`config.mk`:
```
export PLATFORM = asap7
export DESIGN_NAME = stage2
export DESIGN_NICKNAME = d
export VERILOG_FILES = /design/src/rtl/aes_pkg.sv /design/src/rtl/round_tail.sv /design/src/rtl/stage2.sv
export SDC_FILE = /design/constraint.sdc
export NUM_CORES = 1
export LEC_CHECK = 0
export CELL_PAD_IN_SITES_DETAIL_PLACEMENT = 1
export CELL_PAD_IN_SITES_GLOBAL_PLACEMENT = 1
export CORE_MARGIN = 1
export CORE_UTILIZATION = 47
export CORNER = BC
export DETAILED_ROUTE_END_ITERATION = 16
export DONT_BUFFER_PORTS = 1
export PLACE_DENSITY_LB_ADDON = 0.1
export SYNTH_ARGS = -nofsm -noshare
export SYNTH_HDL_FRONTEND = slang
export SYNTH_HIERARCHICAL = 1
export SYNTH_MINIMUM_KEEP_SIZE = 0
export SYNTH_SLANG_ARGS = --single-unit
```
`constraint.sdc`:
```
# times in ps, capacitances in fF
create_clock -name clk -period 615 [get_ports clk]
set_input_delay 123 -clock clk [delete_from_list [all_inputs] [get_ports clk]]
set_output_delay 123 -clock clk [all_outputs]
set_load 1 [all_outputs]
```
`src/rtl/aes_pkg.sv`:
```
// aes_pkg: shared AES round constants, block record and GF(2^8) round helpers
package aes_pkg;
  localparam int LAST_ROUND_DEFAULT = 10;
  typedef struct packed {
    logic [127:0] state;
    logic [3:0]   num;
    logic         last;
  } blk_t;
  function automatic logic [7:0] xtime(input logic [7:0] b);
    return {b[6:0], 1'b0} ^ (b[7] ? 8'h1b : 8'h00);
  endfunction
  function automatic logic [127:0] shift_rows(input logic [127:0] s);
    logic [127:0] o;
    o = '0;
    for (int c = 0; c < 4; c++)
      for (int r = 0; r < 4; r++)
        o[8*(15-(4*c+r)) +: 8] = s[8*(15-(4*((c+r)%4)+r)) +: 8];
    return o;
  endfunction
  function automatic logic [31:0] mix_col(input logic [31:0] a);
    logic [7:0] a0, a1, a2, a3;
    {a0, a1, a2, a3} = a;
    return {xtime(a0) ^ xtime(a1) ^ a1 ^ a2 ^ a3,
            a0 ^ xtime(a1) ^ xtime(a2) ^ a2 ^ a3,
            a0 ^ a1 ^ xtime(a2) ^ xtime(a3) ^ a3,
            xtime(a0) ^ a0 ^ a1 ^ a2 ^ xtime(a3)};
  endfunction
  function automatic logic [127:0] mix_columns(input logic [127:0] s);
    return {mix_col(s[127:96]), mix_col(s[95:64]), mix_col(s[63:32]), mix_col(s[31:0])};
  endfunction
endpackage

```
`src/rtl/round_tail.sv`:
```
// round_tail: ShiftRows -> MixColumns (skipped on last round) -> AddRoundKey; in state/key/num, out state_out/last
module round_tail
  import aes_pkg::*;
#(
  parameter int LAST_ROUND = LAST_ROUND_DEFAULT
) (
  input  logic [127:0] state,
  input  logic [127:0] key,
  input  logic [3:0]   num,
  output logic [127:0] state_out,
  output logic         last
);
  logic [127:0] sr;
  assign sr        = shift_rows(state);
  assign last      = num == 4'(LAST_ROUND);
  assign state_out = (last ? sr : mix_columns(sr)) ^ key;
endmodule

```
`src/rtl/stage2.sv`:
```
// stage2: AES round tail with valid/ready output register and one-entry skid; ports clk/rst/en, in_valid/in_ready/state/key/num, out_valid/out_ready/state_out/num_out/last_out, err
module stage2
  import aes_pkg::*;
#(
  parameter int LAST_ROUND = LAST_ROUND_DEFAULT
) (
  input  logic         clk,
  input  logic         rst,
  input  logic         en,
  input  logic         in_valid,
  output logic         in_ready,
  input  logic [127:0] state,
  input  logic [127:0] key,
  input  logic [3:0]   num,
  output logic         out_valid,
  input  logic         out_ready,
  output logic [127:0] state_out,
  output logic [3:0]   num_out,
  output logic         last_out,
  output logic         err
);
  blk_t out_q, skid_q, in_blk;
  logic out_v, skid_v, accept, bad;
  logic [127:0] rt_state;
  logic rt_last;
  round_tail #(.LAST_ROUND(LAST_ROUND)) u_tail (
    .state(state), .key(key), .num(num), .state_out(rt_state), .last(rt_last)
  );
  assign in_blk    = '{state: rt_state, num: num, last: rt_last};
  assign in_ready  = !skid_v;
  assign accept    = in_valid && in_ready && en;
  assign bad       = num == 4'd0 || num > 4'(LAST_ROUND);
  assign out_valid = out_v;
  assign state_out = out_q.state;
  assign num_out   = out_q.num;
  assign last_out  = out_q.last;
  // in_ready is low whenever SKID is full, so an accept never coincides with a SKID->OUT move
  always_ff @(posedge clk or posedge rst)
    if (rst) begin
      out_q  <= '0;
      out_v  <= 1'b0;
      skid_q <= '0;
      skid_v <= 1'b0;
      err    <= 1'b0;
    end else if (en) begin
      if (!out_v || out_ready) begin
        if (skid_v) begin
          out_q  <= skid_q;
          out_v  <= 1'b1;
          skid_v <= 1'b0;
        end else begin
          out_v <= accept;
          if (accept) out_q <= in_blk;
        end
      end else if (accept) begin
        skid_q <= in_blk;
        skid_v <= 1'b1;
      end
      if (accept && bad) err <= 1'b1;
    end
endmodule

```
### Word-level counts from Yosys, hierarchy flattened

Cells that the tools add are included.

| storage, ports and cells | value |
|---|---|
| register bits | 269 |
| bits in latches | 0 |
| bits in read-only memories | 0 |
| output and inout port bits | 136 |
| input port bits | 265 |
| RAM bits | 0 |
| memories kept | 0 |

| cells by class | value |
|---|---|
| multiply operators | 0 |
| shift operators | 0 |
| bitwise gates (word level) | 82 |
| equality and inequality tests | 1 |
| reductions and logical operators | 15 |
| magnitude comparators | 1 |
| divide/modulo/power cells | 0 |
| $add $sub $neg | 0 |
| mux-type cells | 22 |

Operator list:

| cell | number |
|---|---|
| $xor 8x8->8 | 80 |
| $mux 133 | 2 |
| $mux 128 | 1 |
| $xor 128x128->128 | 1 |
| $mux 5 | 16 |
| $reduce_and 2->1 | 3 |
| $reduce_and 3->1 | 2 |
| $eq 4x4->1 const B | 1 |
| $gt 4x4->1 const B | 1 |
| $logic_not 4->1 | 1 |
| $reduce_bool 2->1 | 2 |
| $logic_and 1x1->1 | 3 |
| $mux 1 | 3 |
| $logic_not 1->1 | 2 |
| $logic_or 1x1->1 | 2 |
| $not 1->1 | 1 |

### Logic depth before layout (Yosys ltp)

Gate-level depths: netlist of the first run.

| logic depth | value |
|---|---|
| depth in word-level cells | 10 |
| depth in mapped cells | 10 |
| gate-level depth less buffers | 8 |

### Hierarchy

The synthesis of the first run kept the hierarchy.

By module, submodules not included:

| module | times used | cells an instance | area each (sq um) |
|---|---|---|---|
| stage2 | 1 | 1173 | 182.629 |
| round_tail | 1 | 859 | 118.448 |

### Worst setup path after synthesis of the first run

No wires, ideal clock.

| path | value |
|---|---|
| path type | input-to-reg |
| start | input port state[47] |
| end | register out_q, in the netlist state_out[115] |
| path buffers | 1 |
| arrival | 296.2 ps |
| slack | 313.6 ps |
| setup time | 5.2 ps |
| stages | 8 |
| cell sequence | BUFx3 -> XNOR2x2 -> XOR2x2 -> XNOR2x2 -> AO21x1 -> XOR2x1 -> OA211x2 -> AO21x2 |

| on the way | value |
|---|---|
| cells in the longest elaborated chain, start to end | 9 |

Ends and longest elaborated chain:

| item | line | RTL |
|---|---|---|
| from (decl) | stage2.sv:12 | `input logic [127:0] state,` |
| $mux 5 | aes_pkg.sv:10 | `return {b[6:0], 1'b0} ^ (b[7] ? 8'h1b : 8'h00);` |
| $xor 8x8->8 | aes_pkg.sv:10 |  |
| $xor 8x8->8 (3 in a row) | aes_pkg.sv:24 | `a0 ^ xtime(a1) ^ xtime(a2) ^ a2 ^ a3,` |
| $mux 128 | round_tail.sv:16 | `assign state_out = (last ? sr : mix_columns(sr)) ^ key;` |
| $xor 128x128->128 | round_tail.sv:16 |  |
| named net rt_state[115] | stage2.sv:24 | `logic [127:0] rt_state;` |
| $mux 133 | stage2.sv:53 | `if (accept) out_q <= in_blk;` |
| $mux 133 | stage2.sv:47 | `if (skid_v) begin` |
| to (signal assigned) | stage2.sv:48 | `out_q <= skid_q;` |
| to (signal assigned) | stage2.sv:53 |  |
| to (decl) | stage2.sv:22 | `blk_t out_q, skid_q, in_blk;` |

The timed path passes the listed nets, and every way through them passes these cells. The select of a mux whose other input is x is not followed.
A chain may end at the register's enable or synchronous reset.

### Worst setup path in the final report of the first run

| path | value |
|---|---|
| start | register skid_v |
| end | register skid_q[126] in the netlist's numbering |

| on the way | value |
|---|---|
| cells in the longest elaborated chain, start to end | 4 |

Ends and longest elaborated chain:

| item | line | RTL |
|---|---|---|
| from (decl) | stage2.sv:23 | `logic out_v, skid_v, accept, bad;` |
| from (signal assigned) | stage2.sv:43 | `skid_v <= 1'b0;` |
| from (signal assigned) | stage2.sv:50 | `skid_v <= 1'b0;` |
| from (signal assigned) | stage2.sv:57 | `skid_v <= 1'b1;` |
| $logic_not 1->1 | stage2.sv:30 | `assign in_ready = !skid_v;` |
| $logic_and 1x1->1 (2 in a row) | stage2.sv:31 | `assign accept = in_valid && in_ready && en;` |
| $reduce_and 3->1 (no line) | - |  |
| to (signal assigned) | stage2.sv:56 | `skid_q <= in_blk;` |
| to (decl) | stage2.sv:22 |  |

Every way passes these cells.

==> results of run 1 <==
[power by group through the flow]
stage          registers [mW]  clock network (mW)  logic (mW)
6_report                 1.22               0.546        1.44
5_1_grt                  1.24               0.571        1.51
4_1_cts                  1.22               0.554        1.45
3_5_place_dp             1.24                   0        1.45
3_3_place_gp             1.23                   0        1.43
2_1_floorplan            1.23                   0        1.33
[cell usage after synthesis]
| cell type | n |
|---|---|
| XNOR2x2 | 404 |
| DFFASRHQNx1 | 269 |
| NAND2x1 | 268 |
| AO21x1 | 195 |
| INVx1 | 139 |
| OA21x2 | 135 |
| OA211x2 | 133 |
| AND2x2 | 128 |
| XOR2x1 | 110 |
| AO21x2 | 70 |
| BUFx2 | 61 |
| XOR2x2 | 36 |
| BUFx6f | 32 |
| BUFx3 | 24 |
| XNOR2x1 | 12 |
| BUFx4f | 6 |
| OR4x1 | 3 |
| AND3x1 | 1 |
| AOI21x1 | 1 |
| BUFx12f | 1 |
| INVx2 | 1 |
| INVx3 | 1 |
| OAI21x1 | 1 |
| TIEHIx1 | 1 |
[cell type report]
| class | instances | area [um^2] |
|---|---|---|
| clock buffer | 25 | 6.55 |
| fill | 4027 | 318 |
| timing repair buffer | 23 | 2.48 |
| sequential | 269 | 102 |
| tap | 233 | 6.79 |
| inverter | 141 | 6.31 |
| clock inverter | 3 | 0.481 |
| tie | 269 | 11.8 |
| multi-input combinational | 1497 | 181 |
[worst max-delay path, stage by stage, from the launching register on]
cell and delay (ps):
DFFASRHQNx1 61, INVx5 47, OR4x2 99, BUFx6f 51, NAND2x1 20, OA21x2 18
[flip-flops by register name, indices dropped and copies added (netlist names)]
name,flops
last_out,1
state_out,128
err,1
out_valid,1
skid_q,133
num_out,4
skid_v,1
[path summary, 6_finish.rpt]
path,startpoint,endpoint,slack (ps),depth (start not counted)
max,skid_v,skid_q[126],249,5
min,skid_q[130],skid_q[130],49,2
max reg2reg,skid_v,skid_q[126],249,5
min reg2reg,skid_q[130],skid_q[130],49,2
max in group asynchronous,rst,skid_q[117],362,2
min in group asynchronous,rst,skid_q[6],52,1
[metal layers]
metal,vias to the layer above,GRT usage,wire (um)
M1,6454,-,-
M2,10600,0.250,2580
M3,1075,0.211,3170
M4,282,0.0602,944
M5,4,0.0404,495
M6,0,0,4
M7,-,0,0
[cells by family (layout without fill, tap and decap cells)]
| kind of cell | count (synthesis) | in the layout | share of synthesized area |
|---|---|---|---|
| buffers and inverters | 265 | 192 | 0.0611 |
| AOI/OAI and AO/OA | 535 | 535 | 0.178 |
| and+or+nand+nor | 400 | 400 | 0.116 |
| xor gates and xnor gates | 562 | 562 | 0.305 |
| DFF | 269 | 269 | 0.339 |
| other | 1 | 269 | 0.000145 |
==> metrics.cfg, run 1 <==
[status]
outcome=completed

[place]
dp_slack_ps=251
dp_cells=2432
io_buffers=0
dp_hpwl_mm=5.38
gp_congestion=0.569
dpl-instance-area_um2=310

[pwr]
fin_total_pwr_mw=3.21
p_sw_frac=0.315
peakVddDrop_mv=3.58
p_int_mw=2.20
clockPowerShare=0.170
p_leak_nw=198
pwr-share-comb=0.449
power_density_nw_per_um2=10100
p_seq_frac=0.381
p_sw_mw=1.01

[timing]
finalHoldViolCount=0
finalCritPeriodShare=0.594
rsz0062_at_grt=false
timing.hold.ws_ps=48.9
slew_viol_final=0
tns_ps=0
fmaxAchievable_ghz=2.74
skew_ps=6.03
worst_slew_pin_slew_ps=306
slew-limit-headroom=0.0445
setup_violations=0
period_minus_slack_ps=366
worst_slack_ps=249

[clock_tree]
htree_levels=1
root_buffer=BUFx8
postCtsSetupBuffers=0
cts_tree=done
clkSinkCount=269
ctsResizeCount=0
ctsHoldBuffers=0
clock_latency_ps=66
cts_max_path_buffers=3
clk_pin_slew_ps=14
numCtsBuffers=17

[yosys]
synth_warnings=33
netlist-cell-type-count=24
synth_largest_area_cell=DFFASRHQNx1
syn_inst=2032
synth_area_leaders=DFFASRHQNx1, XNOR2x2, NAND2x1, XOR2x1, AO21x1
ys_seq_area_frac=0.339
avgSynthCellArea_um2=0.148
netlist_area_um2=301
ys_ff_latch=269
yosysTopAreaCellShare=0.339

[final_layout]
fin_nets=2483
stdcell_count=2460
final_cell_mix=XNOR2x2, DFFASRHQNx1, TIEHIx1, NAND2x1, AO21x1
final_common_cell=XNOR2x2
finish.utilization=0.500
insertedDiodeCount=0
drive_gt1_frac=0.432
design_area_um2=317
syn2layout_area_growth_pct=5.31

[worst_setup_path]
path_max_fanout=103
critical_path_arrival_ps=416
cp-start-kind=flop
cp.required_ps=665
end_kind=flop
critPathKind=flop to flop

[floorplan]
io-pin-count=401
die_x_um=27.3
core_area_um2=635
rows=93
die_h_um=27.3
start_util=0.474
die_area_um2=746

[drt]
wl_per_cell_um=2.92
drc_errors=0
first_pass_iters=4
wl_mm=7.20
vias_per_cell=7.48
drt_iter0_drc=291
final_antenna_net_count=0
via_count=18400

[grt]
grt_max_degree=129
grt-ovfl-total=0
grt_usage=0.113
grt_pass1_vias=17400
grt_pass1_wl_mm=10.5

[min_path]
hp-class=flop to flop

[job]
cap_violations=0

(Power assumes the default switching activity.)
==> inputs of run 2 (changes only) <==
- clock period: 615 -> 295 ps (I/O delays scaled with it)
==> run 2 against run 1 <==
- fmax up 47%
- count of clock-buffer cells in the layout down 4
- final area rose by 2.9%
- non-clock buffer count grew 115
- largest cell class unchanged
- sequential share of layout area fell by 0.90 points
- clock skew is 0.41 ps lower
==> metrics.cfg, run 2 (synthesized netlist as in run 1, its figures left out) <==
[grt]
grt-ovfl-total=0  ; unchanged
use_m4=0.0563  ; -0.00391
grt_max_degree=129  ; unchanged
top_usage_layer=M2
grt_pass1_wl_mm=10.7  ; +1.8%
grt_usage=0.115  ; +0.00140
grt_util_m3=0.219  ; +0.00760
grtUsagem2=0.255  ; +0.00552
grt_pass1_vias=17800  ; +2.6%

[final_layout]
syn2layout_area_growth_pct=8.35
design_area_um2=326  ; +2.9%
drive_gt1_frac=0.460  ; +0.0277
insertedDiodeCount=0  ; unchanged
regArea_um2=102  ; unchanged
fin_nets=2598  ; +4.6%
fill_cells=4115  ; +2.2%
finish.utilization=0.514  ; +0.0144
largest_reg_flops=133  ; unchanged
multi_input_area_um2=181  ; unchanged
stdcell_count=2574  ; +4.6%
largest-register=skid_q
final_cell_mix=XNOR2x2, DFFASRHQNx1, TIEHIx1, NAND2x1, AO21x1
final_common_cell=XNOR2x2

[floorplan]
die_x_um=27.3  ; unchanged
start_util=0.474  ; unchanged
rows=93  ; unchanged
io-pin-count=401  ; unchanged
die_h_um=27.3  ; unchanged
die_area_um2=746  ; unchanged
core_area_um2=635  ; unchanged

[timing]
setup_violations=0  ; unchanged
period_minus_slack_ps=248  ; -118 ps
skew_ps=5.62  ; -0.406 ps
tns_ps=0  ; unchanged
slew_viol_final=0  ; unchanged
timing.hold.ws_ps=4.20  ; -44.7 ps
worst_slack_ps=46.9  ; -202 ps
fmaxAchievable_ghz=4.03  ; +47%
worst_slew_pin_slew_ps=268  ; -38.2 ps
slew-limit-headroom=0.164  ; +0.119
finalHoldViolCount=0  ; unchanged
rsz0062_at_grt=false
finalCritPeriodShare=0.841  ; +0.246

[drt]
drt_iter0_drc=442  ; +52%
wl_mm=7.26  ; +0.95%
vias_per_cell=7.28  ; -2.6%
first_pass_iters=4  ; unchanged
final_antenna_net_count=0  ; unchanged
drc_errors=0  ; unchanged
via_count=18700  ; +1.9%
wl_per_cell_um=2.82  ; -3.5%

[worst_setup_path]
path_max_fanout=52  ; -50%
cp.required_ps=347  ; -318 ps
critPathKind=flop to flop
critPathSlowestCell=DFFASRHQNx1
crit_family=simple AND/OR/NAND/NOR gates
worstPathCellList=INVx5 > OR4x2 > BUFx6f > NAND2x1 > OA21x2
reg2reg_depth=5  ; unchanged
cp-start-kind=flop
critical_path_arrival_ps=300  ; -116 ps
r2r_slack_ps=47  ; -202 ps
end_kind=flop
cp_num_buf_inv=2  ; unchanged
r2r_start=skid_v
timing.rr.end=skid_q[90]
max_stage_delay_ps=65  ; -34 ps

[clock_tree]
cts_tree=done
cts_max_path_buffers=3  ; unchanged
clk_pin_slew_ps=16  ; +2 ps
root_buffer=BUFx8
clkSinkCount=269  ; unchanged
ctsResizeCount=0  ; unchanged
clock_latency_ps=66  ; about the same
numCtsBuffers=17  ; unchanged
htree_levels=1  ; unchanged

[place]
dpl-instance-area_um2=313  ; +0.91%
dp_hpwl_mm=5.54  ; +2.9%
io_buffers=0  ; unchanged
dp_slack_ps=21.5  ; -230 ps
gp_congestion=0.576  ; +1.2%
dp_cells=2455  ; +0.95%

[pwr]
power_density_nw_per_um2=20500  ; +100%
p_leak_nw=205  ; +3.5%
fin_total_pwr_mw=6.70  ; +110%
peakVddDrop_mv=5.81  ; +62%

[job]
cap_violations=0  ; unchanged

[min_path]
hp-class=primary input to async pin

[status]
outcome=completed

-- run 2: what timing repair did --
item | in CTS | in global routing
hold buffers | 76 | 16
hold endpoints to repair | 93 | 16
setup buffers | 0 | 0
-- run 2: worst max-delay path by stage --
stage          startpoint              to  slack, ps  cells after the start
6_report           skid_v      skid_q[90]         47                      5
5_1_grt            skid_v      skid_q[90]         35                      5
4_1_cts            skid_v      skid_q[90]         54                      5
3_5_place_dp       num[1]   state_out[46]         21                      9
2_1_floorplan   state[47]  state_out[115]         58                      8
3_3_place_gp       num[3]   state_out[46]         23                      9
-- run 2: worst reg2reg max path: cells and delay by family (launching register included) --
| family | cells | stage delay, ps |
|---|---|---|
| AOI/OAI and AO/OA | 1 | 18 |
| buffers and inverters | 2 | 52 |
| and+or+nand+nor | 2 | 99 |
| DFF | 1 | 65 |
-- run 2: layout make-up --
| cell class | count | share of cell area |
|---|---|---|
| multi-input cells | 1497 | 0.554 |
| tie cells | 269 | 0.0361 |
| well taps | 233 | 0.0208 |
| flip-flops and latches | 269 | 0.313 |
| repair buffers | 138 | 0.0368 |
| inverters | 141 | 0.0194 |
| clock buffers | 21 | 0.0181 |
| clock inverters | 6 | 0.00232 |
-- run 2: power by group --
group	total, mW	switching (mW)	internal [mW]
clock	1.09	0.518	0.576
sequential	2.55	0.361	2.19
combinational	3.05	1.26	1.79
-- run 2: metal layers --
metal | wire length, um | vias up
M2 | 2630 | 10800
M3 | 3310 | 1049
M7 | 0 | -
M1 | - | 6668
M6 | 0 | 2
M5 | 420 | 2
M4 | 908 | 270
==> inputs of run 3 (changes only) <==
- CORE_UTILIZATION: 47 -> 52
- clock period: 295 -> 260 ps (I/O delays scaled with it)
==> run 3 against run 2 <==
- count of clock-buffer cells in the layout is 6 higher
- sequential power is 14% higher
- combinational power is 15% higher
- clock power is 18% higher
- largest power group unchanged
- power is 15% higher
- largest cell class unchanged
- critical endpoint is now skid_q[1]
==> metrics.cfg, run 3 (synthesized netlist as in run 1, its figures left out) <==
[floorplan]
rows=88  ; -5.4%
die_area_um2=679  ; -8.9%
io-pin-count=401  ; unchanged
core_area_um2=571  ; -10%
start_util=0.527  ; +0.0529
die_h_um=26.1  ; -4.6%
die_x_um=26.1  ; -4.6%

[pwr]
fin_total_pwr_mw=7.69  ; +15%
p_seq_frac=0.377  ; -0.003
p_sw_mw=2.44  ; +14%
peakVddDrop_mv=6.20  ; +6.8%
p_int_mw=5.24  ; +15%
clockPowerShare=0.168  ; +0.005
p_sw_frac=0.318  ; -0.00213
pwr-share-comb=0.455  ; about the same
p_leak_nw=208  ; +1.7%
power_density_nw_per_um2=23400  ; +14%

[timing]
finalHoldViolCount=0  ; unchanged
tns_ps=0  ; unchanged
worst_slew_pin_slew_ps=123  ; -145 ps
fmaxAchievable_ghz=4.13  ; +2.5%
worst_slack_ps=17.9  ; -29.0 ps
period_minus_slack_ps=242  ; -6.02 ps
setup_violations=0  ; unchanged
slew-limit-headroom=0.616  ; +0.453
slew_viol_final=0  ; unchanged
finalCritPeriodShare=0.931  ; +0.0900
rsz0062_at_grt=false
timing.hold.ws_ps=4.81  ; +0.612 ps
skew_ps=5.50  ; -0.125 ps

[final_layout]
largest_reg_flops=133  ; unchanged
largest-register=skid_q
stdcell_count=2561  ; -0.51%
final_common_cell=XNOR2x2
final_cell_mix=XNOR2x2, DFFASRHQNx1, TIEHIx1, NAND2x1, AO21x1
drive_gt1_frac=0.470  ; +0.00997
finish.utilization=0.576  ; +0.0615
design_area_um2=329  ; +0.74%
insertedDiodeCount=0  ; unchanged
fin_nets=2640  ; +1.6%
syn2layout_area_growth_pct=9.15

[worst_setup_path]
end_kind=flop
r2r_start=skid_v
timing.rr.end=skid_q[1]
critical_path_arrival_ps=293  ; -7 ps
startpoint=skid_v
cp-start-kind=flop
path_max_fanout=31  ; -40%
r2r_slack_ps=18  ; -29 ps
reg2reg_depth=6  ; +1
cp.required_ps=311  ; -35 ps
critPathKind=flop to flop

[grt]
grt_usage=0.127  ; +0.0119
grt_max_degree=59  ; -54%
grt_pass1_vias=18500  ; +3.9%
grt_pass1_wl_mm=10.8  ; +1.0%
grt-ovfl-total=0  ; unchanged

[place]
dpl-instance-area_um2=312  ; -0.26%
dp_cells=2405  ; -2.0%
dp_hpwl_mm=5.47  ; -1.2%
gp_congestion=0.571  ; -0.90%
dp_slack_ps=9.29  ; -12.2 ps
io_buffers=0  ; unchanged

[job]
cap_violations=0  ; unchanged

[status]
outcome=completed

[drt]
vias_per_cell=7.54  ; +3.6%
wl_per_cell_um=2.84  ; +0.69%
first_pass_iters=4  ; unchanged
via_count=19300  ; +3.1%
drt_iter0_drc=385  ; -13%
drc_errors=0  ; unchanged
wl_mm=7.28  ; +0.18%
final_antenna_net_count=0  ; unchanged

[min_path]
hold_depth=2
whs_endpoint=skid_q[125]
hp-start=key[120]
hp-class=primary input to flop

[clock_tree]
postCtsSetupBuffers=0  ; unchanged
numCtsBuffers=17  ; unchanged
ctsResizeCount=0  ; unchanged
clock_latency_ps=65  ; about the same
clk_pin_slew_ps=14  ; -2 ps
cts_tree=done
clkSinkCount=269  ; unchanged
cts_max_path_buffers=3  ; unchanged
root_buffer=BUFx8
htree_levels=1  ; unchanged
ctsHoldBuffers=127  ; +67%

-- run 3: changes by cell type in the layout (fill, tap and decap cells not counted) --
cell	previous run	this run
BUFx2	92	130
BUFx24	1	0
BUFx3	29	27
BUFx6f	16	26
BUFx8	4	7
CKINVDCx5p33	1	0
CKINVDCx6p67	0	2
INVx3	3	1
INVx4	1	0
INVx5	4	2
-- run 3: worst max path at each step --
stage	endpoint	slack, ps	cells after the start
3_3_place_gp	state_out[79]	11	9
2_1_floorplan	state_out[115]	30	8
3_5_place_dp	state_out[79]	9	9
4_1_cts	skid_q[1]	24	6
6_report	skid_q[1]	18	6
5_1_grt	skid_q[1]	10	6
-- run 3: area by class of cell --
cell class	instances	area (um^2)
Inverter	141	6.31
Clock buffer	27	6.63
Fill cell	3836	242
Clock inverter	2	0.700
Tap cell	176	5.13
Tie cell	269	11.8
Multi-Input combinational cell	1497	181
Sequential cell	269	102
Timing Repair Buffer	180	15.4
-- run 3: worst max-delay path, stage by stage, from the launching register on --
cell         delay, ps
DFFASRHQNx1         62
INVx5                8
OR4x2               60
BUFx6f              37
NAND2x1             14
OA21x2              17
BUFx2               13
-- run 3: power by group through the flow --
stage	clock network (mW)	registers [mW]	logic [mW]
6_report	1.29	2.90	3.50
5_1_grt	1.35	2.92	3.66
3_5_place_dp	0	2.93	3.43
2_1_floorplan	0	2.90	3.14
4_1_cts	1.30	2.90	3.52
3_3_place_gp	0	2.91	3.39
-- run 3: routing by layer --
layer	vias up	wire (um)	global-route usage
M1	6754	-	-
M2	11100	2500	0.275
M3	1207	3450	0.254
M4	281	928	0.0560
M5	2	398	0.0370
M6	0	0	0
M7	-	0	0
